--- src/rtl/prom_boot_copier.sv ---
// prom_boot_copier: boot-time copy engine. On start, reads every boot PROM
// word and writes it to RAM at DEST_BASE + 4*index over a req/ack port,
// keeping a running mod-2**32 sum of the words written. done is sticky
// until the next start.
`timescale 1ns/1ps
module prom_boot_copier #(
  parameter int unsigned WORDS     = 1024,
  parameter int unsigned ADDR_W    = 10,
  parameter logic [23:0] DEST_BASE = 24'h000000
) (
  input  logic              clk,
  input  logic              rst_n,
  input  logic              start,
  output logic              prom_en,
  output logic [ADDR_W-1:0] prom_addr,
  input  logic [31:0]       prom_data,
  output logic              ram_wr,
  output logic [23:0]       ram_adr,
  output logic [31:0]       ram_wdata,
  input  logic              ram_ack,
  output logic              busy,
  output logic              done,
  output logic [31:0]       sum
);

  typedef enum logic [2:0] {
    S_IDLE  = 3'd0,
    S_READ  = 3'd1,
    S_LATCH = 3'd2,
    S_WRITE = 3'd3,
    S_DONE  = 3'd4
  } state_t;

  // One extra index bit so WORDS == 2**ADDR_W never wraps back to zero.
  localparam logic [ADDR_W:0] LAST_IDX = (ADDR_W+1)'(WORDS - 1);

  state_t            state_q,     state_d;
  logic [ADDR_W:0]   idx_q,       idx_d;
  logic [ADDR_W-1:0] prom_addr_q, prom_addr_d;
  logic [23:0]       ram_adr_q,   ram_adr_d;
  logic [31:0]       ram_wdata_q, ram_wdata_d;
  logic [31:0]       sum_q,       sum_d;
  logic              done_q,      done_d;
  logic              prom_en_q,   prom_en_d;
  logic              ram_wr_q,    ram_wr_d;
  logic              busy_q,      busy_d;

  // Byte offset of the current word; truncation gives the mod-2**24 wrap.
  logic [23:0] byte_off;
  assign byte_off = 24'({idx_q, 2'b00});

  // Next-state and datapath decisions for the copy sequence.
  always_comb begin
    state_d     = state_q;
    idx_d       = idx_q;
    ram_adr_d   = ram_adr_q;
    ram_wdata_d = ram_wdata_q;
    sum_d       = sum_q;
    done_d      = done_q;
    case (state_q)
      S_IDLE, S_DONE: begin
        if (start) begin
          idx_d   = '0;
          sum_d   = '0;
          done_d  = 1'b0;
          state_d = S_READ;
        end
      end
      S_READ: begin
        state_d = S_LATCH;
      end
      S_LATCH: begin
        // PROM data is valid the cycle after the read enable.
        ram_wdata_d = prom_data;
        ram_adr_d   = DEST_BASE + byte_off;
        state_d     = S_WRITE;
      end
      S_WRITE: begin
        // Address/data stay untouched until the write is accepted.
        if (ram_ack) begin
          sum_d = sum_q + ram_wdata_q;
          if (idx_q == LAST_IDX) begin
            done_d  = 1'b1;
            state_d = S_DONE;
          end else begin
            idx_d   = idx_q + 1'b1;
            state_d = S_READ;
          end
        end
      end
      default: begin
        state_d = S_IDLE;
      end
    endcase
  end

  // Output strobes are registered from the next state so they line up
  // with the state they describe; prom_addr only moves when entering READ.
  always_comb begin
    prom_en_d   = (state_d == S_READ);
    ram_wr_d    = (state_d == S_WRITE);
    busy_d      = (state_d == S_READ) || (state_d == S_LATCH) ||
                  (state_d == S_WRITE);
    prom_addr_d = prom_addr_q;
    if (state_d == S_READ) prom_addr_d = idx_d[ADDR_W-1:0];
  end

  // State and registered outputs; reset abandons any copy in flight.
  always_ff @(posedge clk or negedge rst_n) begin
    if (!rst_n) begin
      state_q     <= S_IDLE;
      idx_q       <= '0;
      prom_addr_q <= '0;
      ram_adr_q   <= '0;
      ram_wdata_q <= '0;
      sum_q       <= '0;
      done_q      <= 1'b0;
      prom_en_q   <= 1'b0;
      ram_wr_q    <= 1'b0;
      busy_q      <= 1'b0;
    end else begin
      state_q     <= state_d;
      idx_q       <= idx_d;
      prom_addr_q <= prom_addr_d;
      ram_adr_q   <= ram_adr_d;
      ram_wdata_q <= ram_wdata_d;
      sum_q       <= sum_d;
      done_q      <= done_d;
      prom_en_q   <= prom_en_d;
      ram_wr_q    <= ram_wr_d;
      busy_q      <= busy_d;
    end
  end

  assign prom_en   = prom_en_q;
  assign prom_addr = prom_addr_q;
  assign ram_wr    = ram_wr_q;
  assign ram_adr   = ram_adr_q;
  assign ram_wdata = ram_wdata_q;
  assign busy      = busy_q;
  assign done      = done_q;
  assign sum       = sum_q;

endmodule

--- config.mk ---
export PLATFORM = ihp-sg13g2
export DESIGN_NAME = prom_boot_copier
export DESIGN_NICKNAME = d
export VERILOG_FILES = /design/src/rtl/prom_boot_copier.sv
export SDC_FILE = /design/constraint.sdc
export NUM_CORES = 1
export LEC_CHECK = 0
export BUFFER_PORTS_ARGS = -buffer_cell sg13g2_buf_4
export CAP_MARGIN = 20
export CORE_MARGIN = 20
export CORE_UTILIZATION = 57
export CTS_BUF_LIST = sg13g2_buf_2
export DETAILED_ROUTE_END_ITERATION = 8
export HOLD_SLACK_MARGIN = 0.03
export PLACE_DENSITY = 0.95
export SYNTH_ARGS = -nofsm -noshare
export SYNTH_HDL_FRONTEND = slang
export SYNTH_SLANG_ARGS = --single-unit
--- constraint.sdc ---
create_clock -name clk -period 2.3 [get_ports clk]
set_input_delay 0.46 -clock clk [delete_from_list [all_inputs] [get_ports clk]]
set_output_delay 0.46 -clock clk [all_outputs]
set_load 0.05 [all_outputs]
### After elaboration in Yosys (flattened, before gate mapping)

Index checks and enable logic that the tools add are counted.

| word-level totals | value |
|---|---|
| bits in registers | 103 |
| output and inout bits | 102 |
| bits of input ports | 36 |
| logic and storage cells | 48 |

| cells by class | value |
|---|---|
| mux-type cells | 15 |
| equality and inequality tests | 12 |
| $add $sub $neg | 2 |
| reductions and logical operators | 8 |

Operator list:

| operator | count |
|---|---|
| $mux 32 | 2 |
| $pmux 32 s2 | 1 |
| $mux 11 | 3 |
| $add 32x32->32 | 1 |
| $pmux 11 s2 | 1 |
| $eq 3x2->1 const B | 4 |
| $pmux 3 s4 | 1 |
| $add 11x1->11 const B | 1 |
| $eq 11x10->1 const B | 1 |
| $mux 3 | 3 |
| $ne 2x2->1 const B | 4 |
| $reduce_and 4->1 | 2 |
| $eq 3x1->1 const B | 2 |
| $eq 3x3->1 const B | 1 |
| $logic_not 3->1 | 1 |
| $mux 1 | 3 |
| $reduce_and 3->1 | 1 |
| $logic_or 1x1->1 | 2 |
| $pmux 1 s2 | 1 |
| $reduce_bool 2->1 | 1 |
| $reduce_or 2->1 | 1 |

### Depth between registers and ports, before layout

Gate-level depths: netlist (run 1).

| logic depth | value |
|---|---|
| word-level depth | 7 |
| depth in mapped cells | 15 |

### Worst setup path after synthesis (run 1)

OpenSTA, ideal clock, no wires.

| path | value |
|---|---|
| path type | register to register |
| from | register sum_q[4], in the netlist sum[4] |
| to | register sum_q[14], in the netlist sum[14] |
| clock period less this slack | 1.960 ns |
| data arrival time | 1.841 ns |
| slack | 0.340 ns |
| stages on the path, launching flop included | 14 |
| cells stage by stage | dfrbpq_1 > buf_16 > xnor2_1 > nor4_1 > nor4_2 > a21oi_2 > nor3_1 > o21ai_1 > o21ai_1 > a21oi_1 > o21ai_1 > xor2_1 > a21o_2 > a21o_1 |

| on the way | value |
|---|---|
| cells in the longest elaborated chain, start to end | 3 |

Ends and longest elaborated chain:

| element | line | RTL |
|---|---|---|
| from (decl) | 42 | `logic [31:0] sum_q, sum_d;` |
| from (signal assigned) | 127 | `sum_q <= sum_d;` |
| $add 32x32->32 | 81 | `sum_d = sum_q + ram_wdata_q;` |
| $mux 32 | 80 | `if (ram_ack) begin` |
| $pmux 32 s2 | 60 | `case (state_q)` |

No other way between the ends. The select of a mux whose other input is x is not followed.
A chain may end at the register's enable or synchronous reset.

### Worst setup path after layout (run 1)

| path | value |
|---|---|
| from | register ram_wdata_q[4], in the netlist ram_wdata[4] |
| to | register sum_q[14], in the netlist sum[14] |

| on the way | value |
|---|---|
| cells in the longest elaborated chain, start to end | 3 |

Ends and longest elaborated chain:

| element | line | RTL |
|---|---|---|
| from (decl) | 41 | `logic [31:0] ram_wdata_q, ram_wdata_d;` |
| from (signal assigned) | 126 | `ram_wdata_q <= ram_wdata_d;` |
| $add 32x32->32 | 81 |  |
| $mux 32 | 80 |  |
| $pmux 32 s2 | 60 |  |

No other way between the ends. The select of a mux whose other input is x is not followed.

==> results of run 1 <==
## where the power goes
part | internal, mW | switching [mW] | total, mW
clock | 0.157 | 0.384 | 0.541
combinational | 1.74 | 2.60 | 4.34
sequential | 3.30 | 0.605 | 3.91
total | 5.20 | 3.59 | 8.79
## flip-flops by register name (all words and copies together) (netlist names)
| name | cells |
|---|---|
| idx_q | 11 |
| sum | 32 |
| done | 1 |
| state_q | 3 |
| busy | 1 |
| prom_addr | 10 |
| prom_en | 1 |
| ram_wr | 1 |
| ram_wdata | 32 |
| ram_adr | 11 |
## placed cells by master, fill, tap and decap left out, types with 7 or more instances in the layout
cell and count:
a21oi_1 40, inv_1 34, nor2_1 41, tielo 13, nand3_1 12, nor2b_1 7
nand2_1 65, a22oi_1 11, buf_4 125, o21ai_1 82, buf_1 42, nor3_1 22
mux2_1 46, a21o_1 26, and2_1 10, xnor2_1 25, dfrbpq_1 103, or2_1 8
buf_2 18, xor2_1 12
## routing by layer
metal | global-route usage | part of all wire
Metal2 | 0.261 | 0.53
Metal3 | 0.142 | 0.41
Metal4 | 0.00265 | 0.058
Metal5 | 0 | 0
## worst paths after layout
check / cells past startpoint / to
max reg2reg: 12 / sum[14]
max in group asynchronous: 4 / ram_adr[9]
min reg2reg: 2 / idx_q[10]
min: 3 / ram_wdata[5]
max: 12 / sum[14]
min in group asynchronous: 1 / idx_q[10]
## synth_stat cells, types with 2 or more instances
master      n
a21oi_1    40
nand2b_1    6
and2_1     10
or2_1       8
nand4_1     4
a21o_1     26
nor4_1      4
buf_1      41
buf_8       2
inv_1      25
o21ai_1    82
buf_2       8
a221oi_1    6
nor3_1     22
xnor2_1    25
nor2_1     41
a21oi_2     2
nand3_1    12
nor2b_1     7
dfrbpq_1  103
mux2_1     46
and3_1      5
nand2_1    65
xor2_1     12
a22oi_1    11
nand3b_1    6
or3_1       6
## critical path, cell delays in order (launching register included)
cell and delay (ns):
dfrbpq_1 0.29, xnor2_1 0.15, nor4_1 0.08, nor4_2 0.25
a21oi_2 0.14, nor3_1 0.11, o21ai_1 0.14, o21ai_1 0.20
a21oi_1 0.12, o21ai_1 0.12, xor2_1 0.15, a21o_2 0.13
a21o_1 0.10
## cells by family after synthesis
logic type,Yosys count,share of synthesized area
muxes,47,0.0817
DFF,103,0.483
xor gates and xnor gates,37,0.0514
and+or+nand+nor,199,0.164
buffers and inverters,78,0.0587
AOI/OAI and AO/OA,168,0.161
other,1,0.000694
## what timing repair did
item | CTS | global route
setup buffers | 0 | 2
hold endpoints to repair | 0 | 0
endpoints found under the setup margin | 0 | 1
## area by class of cell
class	count	share of cell area
clock inverters	9	0.00395
repair buffers	168	0.172
flip-flops and latches	103	0.407
multi-input cells	451	0.386
tie cells	13	0.00761
inverters	25	0.0110
clock buffers	17	0.0124
==> metrics.txt, run 1 <==
status=finished, violations left; failing checks=max-fanout violations; Yosys reg bits=103; Site Rows=35; Distinct cells, synth=35; Max VDD drop=6.92 mV; final wirelength=22,600 um; GP Congestion=0.549; Final Hold Fails=0; number of routed nets with antenna violations=0; Reg area=0.00505 sq mm; max-slew violation count=0; Pwr Total=8.79 mW; Post-Route Setup TNS=0 ns; Critical R2R Launch=ram_wdata[4]; via count=5,125; DP Area=0.0122 sq mm; Primary FF master, synth=dfrbpq_1; max frequency=478 MHz; crit path launch type=flip-flop; critical path type=flip-flop to flip-flop; RSZ-0062 raised after global routing=false; period utilization=0.910; R2R setup slack=0.21 ns; clock sink count=103; critical path peak fanout=7; Max Cap Viol=0; Area Growth Syn to Fin=18.6%; Hold Startpoint=prom_data[5]; antenna cells=0; ranking of synthesized cells by area=dfrbpq_1 (48%), mux2_1 (8.0%), o21ai_1 (7.1%); Slew Limit Headroom=0.813; dominant cell type by area after synthesis=dfrbpq_1; sequential area share after synthesis=0.483; Hold Crit Class=input pin to flip-flop; Setup crit end kind=flip-flop; clk_skew=0.0191 ns; Starting Density=0.586; Non-Filler Instances=786; crit path DAT=2.32 ns; cts hold-fix bufs=0; DRC=0; final core occ=0.695; H-tree depth=4; Place WS=0.201 ns; crit path from=ram_wdata[4]; cells after synthesis=633; final count of negative-setup-slack endpoints=0; cts repair resizes=0; GRT Total Usage=0.0978; gr ovfl total=0; Tmin final=2.09 ns; die width=175 um; # fillers=809; DR WL Metal3=9330 um; worst-margin pin slew=0.469 ns; pin count of the biggest net entering global routing=17; Vias/cell=6.52; WL/cell=28.7 um; Leak=430 nW; DR iter-0 viols=301; Buffers on Ports=124; final setup margin=0.207 ns; fraction of layout cells with a size suffix above 1=0.191; placed cells=758; yosys warns=1; CP Data Required Time=2.53 ns; HPWL after detailed placement=18,000 um; Min Hold Slack=0.266 ns; TAP cells=0; I/O pin count=138; CTS tree=done; DR pass1 iterations=4; area of the multi-input gates=0.00479 sq mm; DRT Metal2 WL=11,900 um; Root Driver=buf_2; post-layout instance area=0.0124 sq mm; vias in the first global route=4,968; number of buffers created by CTS=17; Avg Cell Area, Syn=16.5 sq um; WL Metal4=1300 um; Die Footprint=0.0308 sq mm; clk slew on worst S/H paths=0.09 ns; global-route wire length before repair=34,800 um; Mapped Area=0.0105 sq mm; Clock Latency Late Sink=0.35 ns; initial antenna violation count=0; Core Area=0.0178 sq mm; max-fanout violation count=1; height of the die=175 um; PD cells=709 mW/mm^2; clock buffer depth=2; Layout Nets=815; Synth top area share=0.483
Power figures use the tool's default switching activity.
==> run 2: changes to the inputs <==
Settings changed: REMOVE_ABC_BUFFERS set to 1.
==> run 2 against run 1 <==
- the flow still finishes with violations (max-fanout violations)
- final cell count is the same
- utilization about the same
- via count grew 1.3%
- final area about the same
- count of clock-buffer cells in the layout stayed put
- die area unchanged
- combinational power hardly changed
- clock skew down 0.0052 ns
- total power is 0.10% higher
- flip-flop and latch count is the same
- global-route usage is 0.17 points lower
- critical endpoint is now sum[30]
- largest cell class unchanged
==> metrics.txt, run 2 (same netlist as run 1, synthesis figures left out) <==
most frequent cells in the layout=buf_4 (124), dfrbpq_1 (103), o21ai_1 (82); I/O pin count=138 (unchanged); CP Data Required Time=2.52 ns (about the same); period utilization=0.909 (-0.00100); worst-margin pin slew=0.465 ns (-0.00455 ns); Tmin final=2.09 ns (-0.00230 ns); Starting Density=0.586 (unchanged); Root Driver=buf_2; critical path type=flip-flop to flip-flop; antenna cells=0 (unchanged); clk slew on worst S/H paths=0.09 ns (about the same); H-tree depth=4 (unchanged); number of routed nets with antenna violations=0 (unchanged); Vias/cell=6.61 (+1.3%); DP Area=0.0122 sq mm (about the same); max-slew violation count=0 (unchanged); Pwr Total=8.80 mW (+0.10%); pin count of the biggest net entering global routing=17 (unchanged); Clock Latency Late Sink=0.34 ns (about the same); max-fanout violation count=1 (unchanged); GRT Total Usage=0.0960 (-0.00173); HPWL after detailed placement=17,700 um (-2.1%); height of the die=175 um (unchanged); Final Hold Fails=0 (unchanged); Core Area=0.0178 sq mm (unchanged); post-layout instance area=0.0124 sq mm (about the same); via count=5,194 (+1.3%); PD cells=710 mW/mm^2 (+0.12%); final wirelength=22,300 um (-1.0%); fraction of layout cells with a size suffix above 1=0.193 (+0.00254); status=finished, violations left; failing checks=max-fanout violations; vias in the first global route=4,965 (-0.060%); die width=175 um (unchanged); clk_skew=0.0139 ns (-0.00525 ns); Max VDD drop=24.9 mV (+260%); CTS tree=done; RSZ-0062 raised after global routing=false; Min Hold Slack=0.268 ns (+0.00156 ns); Setup crit end kind=flip-flop; initial antenna violation count=0 (unchanged); Die Footprint=0.0308 sq mm (unchanged); clock buffer depth=2 (unchanged); Site Rows=35 (unchanged); Reg area=0.00505 sq mm (unchanged); TAP cells=0 (unchanged); Hold Crit Class=input pin to flip-flop; crit path launch type=flip-flop; Non-Filler Instances=786 (unchanged); commonest non-fill, non-tap cell in the layout=buf_4; area of the multi-input gates=0.00479 sq mm (unchanged); crit path DAT=2.31 ns (about the same); DR iter-0 viols=406 (+35%); DR pass1 iterations=5 (+1); WL/cell=28.4 um (-1.0%); gr ovfl total=0 (unchanged); number of buffers created by CTS=17 (unchanged); clock sink count=103 (unchanged); Slew Limit Headroom=0.815 (+0.00182); critical path peak fanout=7 (unchanged); cts hold-fix bufs=0 (unchanged); # fillers=780 (-3.6%); GP Congestion=0.548 (-0.11%); Area Growth Syn to Fin=18.5% (about the same); Buffers on Ports=124 (unchanged); max frequency=478 MHz (+0.11%); final count of negative-setup-slack endpoints=0 (unchanged); global-route wire length before repair=34,300 um (-1.5%); Max Cap Viol=0 (unchanged); placed cells=756 (-0.26%); Leak=436 nW (+1.4%); DRC=0 (unchanged); Layout Nets=815 (unchanged)
[run 2: timing repair]
action | in CTS | in global routing
gates resized for setup | 0 | 0
setup buffers | 0 | 4
endpoints found under the setup margin | 0 | 1
[run 2: through the flow]
| step | setup WS (ns) | TNS (ns) | utilization |
|---|---|---|---|
| 2_1_floorplan | -0.638 | -25.28 | - |
| 6_report | 0.209 | 0 | 0.695 |
| 3_5_place_dp | 0.223 | 0 | 0.682 |
| 3_3_place_gp | 0.347 | 0 | 0.682 |
| 4_1_cts | 0.188 | 0 | 0.693 |
| 5_1_grt | 0.0113 | 0 | 0.695 |
[run 2: routing by layer]
layer,wire length [um],vias up,global-route usage,part of all wire
Metal5,0,-,0,0
Metal4,1070,0,0.00250,0.048
Metal3,9200,209,0.138,0.41
Metal2,12100,2453,0.259,0.54
Metal1,-,2532,-,-
[run 2: cell type report]
class                      count  area share
sequential                   103       0.407
multi-input combinational    451       0.386
timing repair buffer         168       0.172
clock buffer                  17      0.0124
inverter                      25      0.0110
tie                           13     0.00761
clock inverter                 9     0.00395
[run 2: path summary, 6_finish.rpt]
check,from,endpoint,slack (ns),depth (start not counted)
setup / recovery,ram_wdata[4],sum[30],0.21,12
hold / removal,prom_data[25],ram_wdata[25],0.27,3
setup reg to reg,ram_wdata[4],sum[30],0.21,12
hold reg to reg,done,done,0.32,2
max in group asynchronous,rst_n,sum[16],1.31,4
min in group asynchronous,rst_n,ram_wr,0.33,1
[run 2: critical path, cell delays in order (launching register included)]
cell and delay (ns):
dfrbpq_1 0.28, xnor2_1 0.12, nor4_1 0.16, nand3b_1 0.26
a21oi_2 0.15, o21ai_1 0.13, a22oi_1 0.15, nor2_1 0.10
o21ai_1 0.23, xor2_1 0.15, o21ai_1 0.11, nand2_1 0.07
o21ai_1 0.04
[run 2: power by group]
part	total (mW)	internal, mW	switching [mW]
Clock	0.551	0.157	0.394
Combinational	4.37	1.75	2.61
Sequential	3.88	3.30	0.582
==> run 3: changes to the inputs <==
Settings changed: PLACE_DENSITY 0.95 to unset, PLACE_DENSITY_LB_ADDON set to 0.12, RECOVER_POWER set to 50.
==> run 3 against run 2 <==
- the run still ends with max-fanout violations unresolved
- sequential power is essentially flat
- clock power decreased by 2%
- total power down 2.0%
- clock skew increased by 0.0011 ns
- critical endpoint is now sum[31]
- highest routed layer unchanged
- global-route usage is 0.22 points lower
- count of clock-buffer cells in the layout did not move
- flip-flop and latch count unchanged
==> metrics.txt, run 3 (same netlist as run 1, synthesis figures left out) <==
Hold Crit Class=input pin to flip-flop; clock buffer depth=2 (unchanged); pin count of the biggest net entering global routing=17 (unchanged); Max Cap Viol=0 (unchanged); antenna cells=0 (unchanged); Root Driver=buf_2; max-fanout violation count=1 (unchanged); crit path launch type=flip-flop; Buffers on Ports=124 (unchanged); commonest non-fill, non-tap cell in the layout=dfrbpq_1; placed cells=759 (+0.40%); WL/cell=26.9 um (-5.4%); DRC=0 (unchanged); PD cells=706 mW/mm^2 (-0.51%); number of buffers created by CTS=17 (unchanged); clk_skew=0.0150 ns (+0.00108 ns); CP Data Required Time=2.53 ns (about the same); cell mode on critical path=o21ai_1; final wirelength=21,200 um (-5.2%); crit path DAT=2.29 ns (-0.02 ns); Final Hold Fails=0 (unchanged); Die Footprint=0.0308 sq mm (unchanged); Pwr Total=8.62 mW (-2.0%); status=finished, violations left; Site Rows=35 (unchanged); critical path peak fanout=8 (+1); critical path type=flip-flop to flip-flop; R2R setup slack=0.24 ns (+0.03 ns); via count=4,897 (-5.7%); max-slew violation count=0 (unchanged); GP Congestion=0.543 (-1.0%); number of routed nets with antenna violations=0 (unchanged); failing checks=max-fanout violations; final count of negative-setup-slack endpoints=0 (unchanged); Non-Filler Instances=788 (+0.25%); Setup crit end kind=flip-flop; initial antenna violation count=0 (unchanged); CP Cell Sequence=xor2_1 > nand4_1 > nor3_1 > nor2b_1 > o21ai_1 > a22oi_1 > nor2_1 > o21ai_1 > buf_1 > o21ai_1 > o21ai_1 > nand2_1 > nand3_1; Min Hold Slack=0.260 ns (-0.00819 ns); Tmin final=2.06 ns (-0.0299 ns); height of the die=175 um (unchanged); fraction of layout cells with a size suffix above 1=0.155 (-0.0386); CP max stage delay=0.31 ns (+0.03 ns); I/O pin count=138 (unchanged); gr ovfl total=0 (unchanged); DR pass1 iterations=4 (-1); Max VDD drop=9.90 mV (-60%); worst-margin pin slew=0.372 ns (-0.0923 ns); Area Growth Syn to Fin=16.8%; CTS tree=done; global-route wire length before repair=33,600 um (-2.0%); HPWL after detailed placement=16,800 um (-5.1%); clock sink count=103 (unchanged); Starting Density=0.586 (unchanged); Leak=431 nW (-1.2%); max frequency=485 MHz (+1.5%); GRT Total Usage=0.0938 (-0.00221); RSZ-0062 raised after global routing=false; vias in the first global route=4,978 (+0.26%); Clock Latency Late Sink=0.35 ns (about the same); Layout Nets=817 (+0.25%); clk slew on worst S/H paths=0.09 ns (about the same); Core Area=0.0178 sq mm (unchanged); TAP cells=0 (unchanged); most frequent cells in the layout=dfrbpq_1 (103), buf_4 (97), o21ai_1 (82); CP Buf/Inv Count=1 (+1); DR iter-0 viols=280 (-31%); period utilization=0.896 (-0.0130); cts hold-fix bufs=0 (unchanged); CP delay by family, top=simple AND/OR/NAND/NOR gates; Slew Limit Headroom=0.851 (+0.0368); Vias/cell=6.21 (-6.0%); H-tree depth=4 (unchanged); Crit-path slowest cell=dfrbpq_1; die width=175 um (unchanged)
## run 3: cell count changes in the layout (fill, tap and decap cells not counted)
cell	delta
buf_2	-3
buf_1	+32
buf_4	-27
## run 3: worst register-to-register path, stage delays in order, from the launching register on
cell and delay, ns:
dfrbpq_1 0.31, xor2_1 0.18, nand4_1 0.16, nor3_1 0.22, nor2b_1 0.15, o21ai_1 0.10, a22oi_1 0.16, nor2_1 0.11
o21ai_1 0.19, buf_1 0.14, o21ai_1 0.06, o21ai_1 0.04, nand2_1 0.07, nand3_1 0.04
## run 3: layer usage
layer / GRT usage / wire [um] / vias up
Metal5: 0 / 0 / -
Metal4: 0.000294 / 744 / 0
Metal3: 0.144 / 9310 / 139
Metal2: 0.243 / 11100 / 2227
Metal1: - / - / 2531
## run 3: final timing paths
| path | startpoint | endpoint | cells after the start |
|---|---|---|---|
| min | prom_data[21] | ram_wdata[21] | 3 |
| min in group asynchronous | rst_n | idx_q[6] | 1 |
| max reg2reg | ram_wdata[20] | sum[31] | 13 |
| min reg2reg | idx_q[10] | idx_q[10] | 2 |
| max in group asynchronous | rst_n | ram_wdata[17] | 4 |
| max | ram_wdata[20] | sum[31] | 13 |
## run 3: stage by stage
step | utilization | setup TNS, ns | instance area [sq um] | setup slack (ns)
global route | 0.684 | 0 | 12200 | 0.0454
floorplan | - | -25.28 | 10100 | -0.638
detailed placement | 0.683 | 0 | 12200 | 0.153
global placement | 0.683 | 0 | 12200 | 0.280
CTS | 0.694 | 0 | 12400 | 0.127
finish | 0.684 | 0 | 12200 | 0.239
## run 3: timing repair
item | CTS | global route
endpoints found under the setup margin | 0 | 2
gates resized for setup | 0 | 0
endpoints found under the hold margin | 0 | 0
setup buffers | 0 | 3
## run 3: cell type report
cell class              instances  area, sq um
clock buffers                  17          154
clock inverters                 9         49.0
fillers                       849         5640
inverters                      25          136
flip-flops and latches        103         5050
multi-input cells             451         4790
tie cells                      13         94.3
repair buffers                170         1940
## run 3: power by group
part / total [mW] / internal, mW / switching (mW)
sequential: 3.87 / 3.30 / 0.572
combinational: 4.21 / 1.69 / 2.52
clock: 0.539 / 0.157 / 0.382
